## src/rtl/sar_ctrl.sv

```systemverilog
`default_nettype none
// ============================================================================
// Module      : sar_ctrl
// Description : Successive-approximation register controller. Holds the
//               track/hold switch in track for SAMPLE_CYCLES cycles, then
//               resolves one DAC bit per clock from MSB to LSB using the
//               comparator decision. It publishes the final code on RESULT
//               with a one-cycle EOC pulse.
// Ports       : C      - clock, rising-edge active
//               R      - synchronous active-high reset
//               START  - conversion request (IDLE / DONE only)
//               CMP    - comparator decision, 1 = Vin >= DAC
//               SAMPLE - track/hold control, 1 = track
//               DAC    - trial code to the DAC
//               RESULT - last completed conversion code
//               EOC    - end-of-conversion pulse (one cycle)
//               BUSY   - conversion in progress
// Revision    : 1.0 - initial release
// ============================================================================
module sar_ctrl #(
  parameter int N             = 8,
  parameter int SAMPLE_CYCLES = 2
) (
  input  logic         C,
  input  logic         R,
  input  logic         START,
  input  logic         CMP,
  output logic         SAMPLE,
  output logic [N-1:0] DAC,
  output logic [N-1:0] RESULT,
  output logic         EOC,
  output logic         BUSY
);

  localparam int IW = (N > 1) ? $clog2(N) : 1;

  typedef enum logic [1:0] {
    IDLE = 2'd0,
    SMP  = 2'd1,
    CONV = 2'd2,
    DONE = 2'd3
  } state_t;

  state_t        state;
  logic [3:0]    cnt;
  logic [IW-1:0] idx;
  logic [N-1:0]  next_code;

  // Trial update for the current bit: keep or clear bit[idx] from the
  // comparator, then arm the next lower bit. CMP only reaches state through
  // this path in CONV, so an unknown comparator elsewhere cannot leak out.
  always_comb begin
    next_code      = DAC;
    next_code[idx] = CMP;
    if (idx != '0) begin
      next_code[idx - 1'b1] = 1'b1;
    end
  end

  always_ff @(posedge C) begin
    if (R) begin
      state  <= IDLE;
      cnt    <= '0;
      idx    <= '0;
      SAMPLE <= 1'b0;
      DAC    <= '0;
      RESULT <= '0;
      EOC    <= 1'b0;
      BUSY   <= 1'b0;
    end else begin
      EOC <= 1'b0;
      case (state)
        IDLE: begin
          if (START) begin
            state  <= SMP;
            SAMPLE <= 1'b1;
            BUSY   <= 1'b1;
            cnt    <= '0;
            DAC    <= '0;
          end
        end

        SMP: begin
          if (cnt == 4'(SAMPLE_CYCLES - 1)) begin
            state      <= CONV;
            SAMPLE     <= 1'b0;
            DAC        <= '0;
            DAC[N-1]   <= 1'b1;
            idx        <= IW'(N - 1);
          end else begin
            cnt <= cnt + 4'd1;
          end
        end

        CONV: begin
          DAC <= next_code;
          if (idx != '0) begin
            idx <= idx - 1'b1;
          end else begin
            state  <= DONE;
            RESULT <= next_code;
            EOC    <= 1'b1;
            BUSY   <= 1'b0;
          end
        end

        DONE: begin
          // Back-to-back request skips IDLE entirely.
          if (START) begin
            state  <= SMP;
            SAMPLE <= 1'b1;
            BUSY   <= 1'b1;
            cnt    <= '0;
            DAC    <= '0;
          end else begin
            state <= IDLE;
          end
        end

        default: begin
          state <= IDLE;
        end
      endcase
    end
  end

endmodule
`default_nettype wire

```

## config.mk

```make
export PLATFORM = asap7
export DESIGN_NAME = sar_ctrl
export DESIGN_NICKNAME = d
export VERILOG_FILES = /design/src/rtl/sar_ctrl.sv
export SDC_FILE = /design/constraint.sdc
export NUM_CORES = 1
export LEC_CHECK = 0
export ABC_AREA = 1
export BUFFER_PORTS_ARGS = -buffer_cell BUFx2_ASAP7_75t_R
export CAP_MARGIN = 10
export CORE_UTILIZATION = 25
export CORNER = BC
export DETAILED_ROUTE_END_ITERATION = 10
export SKIP_CTS_REPAIR_TIMING = 1
export SYNTH_ARGS = -nofsm -noshare
export SYNTH_HDL_FRONTEND = slang
export SYNTH_SLANG_ARGS = --single-unit
export TNS_END_PERCENT = 50
```

## constraint.sdc

```tcl
# times in ps, capacitances in fF
create_clock -name C -period 370 [get_ports C]
set_input_delay 37 -clock C [delete_from_list [all_inputs] [get_ports C]]
set_output_delay 37 -clock C [all_outputs]
set_load 1 [all_outputs]
```

==> summary.txt, run 1 <==
Outcome
  – Status: finished clean

Global route
  – Vias in the first global route: 1532
  – GRT Util Overall: 3.70%
  – First-pass GRT wire length: 700 um
  – Total gr overflow: 0
  – Largest net degree at the start of global routing: 26

STA
  – Final setup fails: 0
  – Post-route minimum period: 199 ps
  – Final Max Tran Viols: 0
  – Max Freq: 5.03 GHz
  – Worst-Margin Slew: 97.4 ps
  – Slew Limit Headroom: 69.6%
  – Final Cycle Share: 53.8%
  – RSZ-0062 raised after global routing: no
  – Clock Skew: 4.19 ps
  – Final Hold Viols: 0
  – Setup TNS: 0 ps

Logic synthesis
  – Most common library cells after synthesis: INVx1 (30), DFFHQNx1 (28), AOI21x1 (25)
  – Count leader, synth: INVx1
  – Mean cell area of the mapped netlist: 0.125 um^2
  – Post-synthesis sequential area ratio: 32.7%
  – Net Count, Synth: 204
  – Post-synthesis cell count: 200
  – Seq cells post-synth: 28
  – Synth top area cells: DFFHQNx1 (33%), AOI21x1 (12%), OAI21x1 (9.3%), NOR2x1 (7.7%), NAND2x1 (6.7%)
  – Synth top area share: 32.7%
  – Dominant cell type by area after synthesis: DFFHQNx1
  – Netlist cell types: 26
  – Ys Warns: 1
  – Mapped Area: 25.0 um^2
  – Asr flop ratio synth: 0%
  – Top FF cell, synth: DFFHQNx1

Floorplan
  – Die width: 12.0 um
  – Die area: 144 um^2
  – Row cnt: 36
  – Die Height: 12.0 um
  – Boundary Pins: 23
  – Initial Util: 25.9%
  – Core Area: 96.6 um^2

Detailed routing
  – Post-Route WL: 409 um
  – Vias: 1576
  – 1st-pass router iterations: 3
  – Average wire per standard cell: 1.41 um
  – Initial DRC count: 8
  – Via density: 5.43
  – # DRC: 0
  – Antenna viol nets, final: 0

Critical path
  – Reg-to-reg slack, setup: 171 ps
  – Critical path data required time: 410 ps
  – CP arrival: 239 ps
  – R2R depth: 6
  – Worst-path maximum fanout: 14
  – Crit Reg-Reg Endpoint: RESULT[6]
  – Worst R2R Start: idx[0]
  – Setup CP Type: reg2reg
  – Crit. End Element: flop
  – Critical path launch point type: flop

Clocking
  – Worst-Skew Late Latency: 39 ps
  – Num CTS Buffers: 3
  – CTS max path bufs: 2
  – CTS tree: done
  – CTS clk-pin slew, worst paths: 38 ps
  – Clock root buffer: BUFx2
  – CTS sink count: 28
  – Htree depth: 1

Final layout
  – FF+latch area: 8.16 um^2
  – Share of layout cells above drive strength 1: 22.0%
  – Fillers: 456
  – Final #Nets: 223
  – Layout area overhead: 11.3%
  – Multi-input gate area: 14.1 um^2
  – Final core occ: 28.8%
  – Inserted Diodes: 0

Place
  – Final Wtd Congestion: 0.524
  – DPL Wire Length: 318 um
  – IO buf count: 22

Power and ir drop
  – P_leak: 16.0 nW
  – PwrDens: 8180 nW/um^2
  – Worst vdd ir: 2560 uV

Worst hold path
  – Hold_sp: START
  – Hold path depth: 4
  – Hold Path End: DAC[7]
  – Hold Crit Class: in2reg

Flow run
  – Max cap viols: 0
[layer usage]
| metal | wire length (um) | track usage, % | part of all wire [%] | vias up |
|---|---|---|---|---|
| M1 | - | - | - | 670 |
| M7 | 0 | 0 | 0 | - |
| M6 | 0 | 0 | 0 | 0 |
| M3 | 201 | 7.41 | 49 | 41 |
| M2 | 174 | 8.19 | 43 | 853 |
| M4 | 22 | 1.44 | 5.4 | 12 |
| M5 | 11 | 0.926 | 2.7 | 0 |
[layout by cell type (no fill, tap or decap)]
| cell | synthesis | routed |
|---|---|---|
| AOI211x1 | 1 | 1 |
| NAND2x1 | 19 | 19 |
| NAND3x1 | 8 | 8 |
| AND4x1 | 1 | 1 |
| BUFx2 | 2 | 25 |
| AO21x1 | 13 | 13 |
| INVx1 | 30 | 30 |
| OA21x2 | 4 | 4 |
| NAND2x2 | 3 | 3 |
| AND2x2 | 4 | 4 |
| INVx3 | 0 | 1 |
| XNOR2x2 | 1 | 1 |
| AND3x1 | 2 | 2 |
| AOI21x1 | 25 | 25 |
| NOR2x1 | 22 | 22 |
| NOR2x2 | 4 | 4 |
| OAI21x1 | 20 | 20 |
| INVx2 | 3 | 3 |
| XOR2x2 | 1 | 1 |
| DFFHQNx1 | 28 | 28 |
| INVx6 | 1 | 1 |
| OR2x2 | 1 | 1 |
| NOR3x1 | 1 | 1 |
[worst max-delay path: stages, from the launching register on]
cell      delay (ps)
DFFHQNx1          76
NAND2x2           28
NOR2x2            16
NAND2x2           27
INVx2             24
NAND2x1           17
AOI21x1            8
[state kept, by name, summed over array words and instances (netlist names)]
register	cells
state	2
BUSY	1
SAMPLE	1
RESULT	8
cnt	4
DAC	8
EOC	1
idx	3
[cell families (layout without fill, tap and decap cells)]
family | Yosys count | count (layout) | synth area share [%]
and+or+nand+nor | 65 | 65 | 27.1
AOI/OAI and AO/OA | 63 | 63 | 27.9
buffers and inverters | 42 | 60 | 11.1
DFF | 28 | 28 | 32.7
xor gates and xnor gates | 2 | 2 | 1.28
[final cells by class]
class	count	share of cell area, %
multi-input cells	130	50.5
repair buffers	22	5.77
clock buffers	3	0.786
flip-flops and latches	28	29.4
clock inverters	1	0.262
well taps	72	7.55
inverters	34	5.77
[worst max-delay path by stage]
stage	startpoint	endpoint	slack [ps]	depth (start not counted)
finish	idx[0]	RESULT[6]	171	6
global route	idx[0]	RESULT[6]	162	6
CTS	idx[0]	RESULT[6]	170	6
detailed placement	idx[0]	RESULT[6]	165	6
global placement	idx[0]	RESULT[6]	169	6
floorplan	state[1]	cnt[1]	214	5
[power by group]
part           internal, mW  switching, mW  total (mW)
clock                0.0129         0.0366      0.0495
sequential            0.121        0.00673       0.128
combinational        0.0163         0.0341      0.0504
total                 0.150         0.0774       0.227
[metrics by stage]
stage	cell area (um^2)	cells	hold slack [ps]	power [mW]	worst slack, ps
2_1_floorplan	25.0	200	39.0	0.178	214
3_3_place_gp	27.5	286	40.8	0.183	169
3_5_place_dp	27.5	286	41.0	0.183	165
4_1_cts	27.8	290	21.5	0.229	170
5_1_grt	27.8	290	23.4	0.235	162
6_report	27.8	290	22.6	0.227	171
(Power assumes the default switching activity.)
==> inputs of run 2 (changes only) <==
==> constraint.sdc (replaced) <==
# times in ps, capacitances in fF
create_clock -name C -period 195 [get_ports C]
set_input_delay 19.5 -clock C [delete_from_list [all_inputs] [get_ports C]]
set_output_delay 19.5 -clock C [all_outputs]
set_load 1 [all_outputs]
==> summary.txt, run 2 (synthesis gave the netlist of run 1 again) <==
Global route
  – First-pass GRT wire length: 694 um (-0.86%)
  – Total gr overflow: 0 (unchanged)
  – Vias in the first global route: 1497 (-2.3%)
  – Largest net degree at the start of global routing: 21 (-19%)
  – GRT Util Overall: 3.70% (about the same)

Power and ir drop
  – Switch share: 34.1% (+0.10 points)
  – Clock share of power: 21.9% (about the same)
  – Logic pwr share: 23.4% (+1.3 points)
  – P_int: 0.287 mW (+91%)
  – P_leak: 16.6 nW (+3.8%)
  – Worst vdd ir: 5570 uV (+120%)
  – Power consumption: 0.435 mW (+91%)
  – PwrDens: 15400 nW/um^2 (+88%)
  – Sequential Power Share: 54.7% (-1.4 points)
  – Switching Power: 0.149 mW (+92%)

Critical path
  – CP max-delay cell: DFFHQNx1
  – Slowest stage delay, CP: 60 ps (-16 ps)
  – Critical path launch point type: flop
  – Delay-heaviest family, CP: compound AO/OA/AOI/OAI gates
  – CP arrival: 199 ps (-40 ps)
  – Critical path data required time: 227 ps (-183 ps)
  – Crit path cell chain: INVx1 > NOR2x1 > OAI21x1 > AO21x1 > AOI21x1
  – Crit. End Element: flop
  – Setup CP Type: reg2reg
  – Critical path buffer and inverter count: 1 (unchanged)
  – Worst-path maximum fanout: 5 (-9)

Detailed routing
  – Via density: 5.40 (-0.70%)
  – Average wire per standard cell: 1.42 um (+0.47%)
  – # DRC: 0 (unchanged)
  – Initial DRC count: 17 (+9)
  – Antenna viol nets, final: 0 (unchanged)
  – 1st-pass router iterations: 2 (-1)
  – Post-Route WL: 418 um (+2.2%)
  – Vias: 1592 (+1.0%)

STA
  – Post-route minimum period: 167 ps (-32.1 ps)
  – Worst-Margin Slew: 76.6 ps (-20.8 ps)
  – Final Hold Viols: 0 (unchanged)
  – Setup TNS: 0 ps (unchanged)
  – Setup slack after layout: 28.2 ps (-143 ps)
  – Clock Skew: 3.59 ps (-0.603 ps)
  – Max Freq: 6.00 GHz (+19%)
  – RSZ-0062 raised after global routing: no
  – Final setup fails: 0 (unchanged)
  – Final Cycle Share: 85.5% (+32 points)
  – Slew Limit Headroom: 76.1% (+6.5 points)
  – Final Max Tran Viols: 0 (unchanged)

Final layout
  – Commonest non-fill, non-tap cell in the layout: INVx1
  – Most frequent cells in the layout: INVx1 (30), DFFHQNx1 (28), AOI21x1 (25), BUFx2 (25), NOR2x1 (22)
  – Inserted Diodes: 0 (unchanged)
  – Layout area overhead: 13.1%
  – Final #Nets: 228 (+2.2%)
  – Finished Layout Cells: 295 (+1.7%)
  – Share of layout cells above drive strength 1: 23.8% (+1.7 points)
  – Fillers: 445 (-2.4%)
  – Largest regs: DAC x8, RESULT x8, cnt x4
  – Final instance area: 28.3 um^2 (+1.6%)

Outcome
  – Status: finished clean

Place
  – Cell Area, Placed: 28.0 um^2 (+1.6%)
  – Final Wtd Congestion: 0.533 (+1.7%)
  – IO buf count: 22 (unchanged)
  – DP Cell Count: 291 (+1.7%)
  – Worst slack, placed: 30.0 ps (-135 ps)
  – DPL Wire Length: 329 um (+3.6%)

Floorplan
  – Core Area: 96.6 um^2 (unchanged)
  – Die Height: 12.0 um (unchanged)
  – Row cnt: 36 (unchanged)
  – Die area: 144 um^2 (unchanged)
  – Die width: 12.0 um (unchanged)
  – Initial Util: 25.9% (unchanged)
  – Boundary Pins: 23 (unchanged)

Clocking
  – CTS tree: done
  – Worst-Skew Late Latency: 39 ps (about the same)
  – Htree depth: 1 (unchanged)
  – Num CTS Buffers: 3 (unchanged)
  – CTS max path bufs: 2 (unchanged)
  – CTS sink count: 28 (unchanged)
  – CTS clk-pin slew, worst paths: 36 ps (-2 ps)
  – Clock root buffer: BUFx2

Worst hold path
  – Hold Crit Class: in2reg

Flow run
  – Max cap viols: 0 (unchanged)
## run 2: cell count changes in the layout (fill, tap and decap cells not counted), sizes merged
cell / before / now
BUF: 25 / 30
## run 2: tightest hold or removal path, cell delays in order
cell	delay (ps)
BUFx2	16
OAI21x1	8
AOI21x1	7
NOR2x1	8
## run 2: final timing paths
kind | startpoint | end | slack, ps | cells past startpoint
hold reg to reg | SAMPLE | SAMPLE | 42 | 1
setup / recovery | state[1] | cnt[1] | 28 | 5
hold / removal | START | DAC[7] | 4 | 4
setup reg to reg | state[1] | cnt[1] | 28 | 5
## run 2: area by class of cell
type | count | area (um^2) | area share (%)
clock buffers | 3 | 0.219 | 0.774
clock inverters | 1 | 0.0729 | 0.258
inverters | 34 | 1.60 | 5.68
multi-input cells | 130 | 14.1 | 49.7
flip-flops and latches | 28 | 8.16 | 28.9
well taps | 72 | 2.10 | 7.43
repair buffers | 27 | 2.04 | 7.22
## run 2: through the flow
stage / hold WS (ps) / util [%]
after floorplan: 28.8 / -
after global placement: 40.8 / 29.0
after detailed placement: 40.1 / 29.0
after CTS: 3.75 / 29.3
after global routing: 4.65 / 29.3
final: 3.97 / 29.3
## run 2: power groups by stage
stage	Combinational (mW)	Clock, mW	Sequential, mW
4_1_cts	0.104	0.0976	0.238
6_report	0.102	0.0951	0.238
2_1_floorplan	0.0924	0	0.245
3_5_place_dp	0.103	0	0.246
3_3_place_gp	0.103	0	0.246
5_1_grt	0.108	0.102	0.239
## run 2: per-layer routing
layer	track usage [%]	routed length, um	vias up	share of wire, %
M3	7.45	206	53	49
M1	-	-	680	-
M7	0	0	-	0
M4	1.41	23	12	5.5
M6	0	0	0	0
M5	0.786	8	0	1.9
M2	8.28	180	847	43
==> inputs of run 3 (changes only) <==
--- a/config.mk
+++ b/config.mk
@@ -6,11 +6,13 @@
 export NUM_CORES = 1
 export LEC_CHECK = 0
 export ABC_AREA = 1
-export BUFFER_PORTS_ARGS = -buffer_cell BUFx2_ASAP7_75t_R
 export CAP_MARGIN = 10
+export CORE_MARGIN = 2
 export CORE_UTILIZATION = 25
 export CORNER = BC
 export DETAILED_ROUTE_END_ITERATION = 10
+export DONT_BUFFER_PORTS = 1
+export GPL_TIMING_DRIVEN = 0
 export SKIP_CTS_REPAIR_TIMING = 1
 export SYNTH_ARGS = -nofsm -noshare
 export SYNTH_HDL_FRONTEND = slang
==> summary.txt, run 3 (synthesis gave the netlist of run 1 again) <==
Detailed routing
  – Vias: 1587 (-0.31%)
  – 1st-pass router iterations: 4 (+2)
  – Antenna viol nets, final: 0 (unchanged)
  – Initial DRC count: 33 (+16)
  – Average wire per standard cell: 1.66 um (+17%)
  – Post-Route WL: 464 um (+11%)
  – # DRC: 0 (unchanged)
  – Via density: 5.69 (+5.4%)

Outcome
  – Status: finished clean

Place
  – Final Wtd Congestion: 0.518 (-2.7%)
  – DPL Wire Length: 369 um (+12%)
  – IO buf count: 0 (-100%)
  – DP Cell Count: 272 (-6.5%)
  – Cell Area, Placed: 27.1 um^2 (-3.1%)
  – Worst slack, placed: 29.8 ps (-0.151 ps)

Clocking
  – CTS sink count: 28 (unchanged)
  – CTS clk-pin slew, worst paths: 36 ps (about the same)
  – CTS tree: done
  – Htree depth: 1 (unchanged)
  – CTS max path bufs: 2 (unchanged)
  – Worst-Skew Late Latency: 39 ps (about the same)
  – Clock root buffer: BUFx2
  – Num CTS Buffers: 3 (unchanged)

Floorplan
  – Boundary Pins: 23 (unchanged)
  – Die width: 14.0 um (+17%)
  – Initial Util: 25.9% (unchanged)
  – Die Height: 14.0 um (+17%)
  – Row cnt: 36 (unchanged)
  – Die area: 196 um^2 (+36%)
  – Core Area: 96.6 um^2 (unchanged)

Final layout
  – Most frequent cells in the layout: INVx1 (30), DFFHQNx1 (28), AOI21x1 (25), NOR2x1 (22), OAI21x1 (20)
  – Inserted Diodes: 0 (unchanged)
  – Share of layout cells above drive strength 1: 17.9% (-5.9 points)
  – Final core occ: 28.6% (-0.63 points)
  – Layout area overhead: 10.6%
  – Fillers: 454 (+2.0%)
  – Commonest non-fill, non-tap cell in the layout: INVx1
  – Final #Nets: 212 (-7.0%)
  – Final instance area: 27.6 um^2 (-2.2%)
  – Finished Layout Cells: 279 (-5.4%)
  – Largest regs: DAC x8, RESULT x8, cnt x4

Worst hold path
  – Hold Crit Class: in2reg

Critical path
  – Worst-path maximum fanout: 10 (+5)
  – Critical path data required time: 225 ps (-2 ps)
  – CP arrival: 195 ps (-4 ps)
  – Reg-to-reg slack, setup: 30 ps (+2 ps)
  – Critical path launch point type: flop
  – Crit. End Element: flop
  – Setup CP Type: reg2reg

STA
  – Worst-Margin Slew: 75.4 ps (-1.22 ps)
  – Final Max Tran Viols: 0 (unchanged)
  – RSZ-0062 raised after global routing: no
  – Final setup fails: 0 (unchanged)
  – Clock Skew: 3.79 ps (+0.204 ps)
  – Setup slack after layout: 30.5 ps (+2.28 ps)
  – Min Hold Slack: 2.72 ps (-1.25 ps)
  – Final Cycle Share: 84.4% (-1.2 points)
  – Setup TNS: 0 ps (unchanged)
  – Max Freq: 6.08 GHz (+1.4%)
  – Final Hold Viols: 0 (unchanged)
  – Slew Limit Headroom: 76.4% (+0.38 points)
  – Post-route minimum period: 165 ps (-2.28 ps)

Power and ir drop
  – Power consumption: 0.440 mW (+1.2%)
  – Switch share: 32.8% (-1.4 points)
  – PwrDens: 15900 nW/um^2 (+3.5%)
  – Switching Power: 0.144 mW (-2.9%)
  – Clock share of power: 22.7% (+0.8 points)
  – Worst vdd ir: 5050 uV (-9.2%)
  – P_int: 0.296 mW (+3.3%)
  – P_leak: 16.9 nW (+1.4%)
  – Sequential Power Share: 53.9% (-0.8 points)
  – Logic pwr share: 23.5% (about the same)

Global route
  – First-pass GRT wire length: 746 um (+7.5%)
  – Largest net degree at the start of global routing: 16 (-24%)
  – Total gr overflow: 0 (unchanged)
  – Vias in the first global route: 1488 (-0.60%)
  – GRT Util Overall: 2.95% (-0.75 points)

Flow run
  – Max cap viols: 0 (unchanged)
## run 3: cell types whose count changed in the layout (fill, tap and decap cells not counted)
cell     before  now
BUFx2        25    8
BUFx3         5    1
BUFx12f       0    2
BUFx4f        0    2
BUFx6f        0    2
INVx3         1    0
## run 3: power by group through the flow
| stage | clock [mW] | sequential (mW) | combinational (mW) |
|---|---|---|---|
| 4_1_cts | 0.104 | 0.237 | 0.103 |
| 5_1_grt | 0.107 | 0.238 | 0.109 |
| 6_report | 0.0998 | 0.237 | 0.103 |
| 3_5_place_dp | 0 | 0.246 | 0.102 |
| 2_1_floorplan | 0 | 0.245 | 0.0924 |
| 3_3_place_gp | 0 | 0.246 | 0.102 |
## run 3: layout make-up
cell class              instances  area, um^2  share of cell area (%)
plain buffers                   8        1.17                    4.22
clock buffers                   4       0.335                    1.21
inverters                      34        1.60                    5.80
multi-input cells             130        14.1                    50.8
flip-flops and latches         28        8.16                    29.5
well taps                      72        2.10                    7.59
repair buffers                  3       0.219                   0.791
## run 3: path summary, 6_finish.rpt
kind | start | end | cells past startpoint
max | idx[0] | RESULT[7] | 7
min | START | DAC[7] | 4
max reg2reg | idx[0] | RESULT[7] | 7
min reg2reg | SAMPLE | SAMPLE | 1
## run 3: worst max-delay path, stage by stage (launching register included)
cell      delay [ps]
DFFHQNx1          48
BUFx12f           19
NAND2x2           13
NOR2x2            14
NAND2x2           15
BUFx6f            20
NOR2x1            14
NOR2x2             8
## run 3: metal layers
metal | GRT usage [%] | up-vias | wire length [um] | share of wire [%]
M1 | - | 648 | - | -
M2 | 6.81 | 872 | 206 | 44
M3 | 5.70 | 54 | 219 | 47
M4 | 1.39 | 13 | 31 | 6.7
M5 | 0.432 | 0 | 7 | 1.5
M6 | 0 | 0 | 0 | 0
M7 | 0 | - | 0 | 0
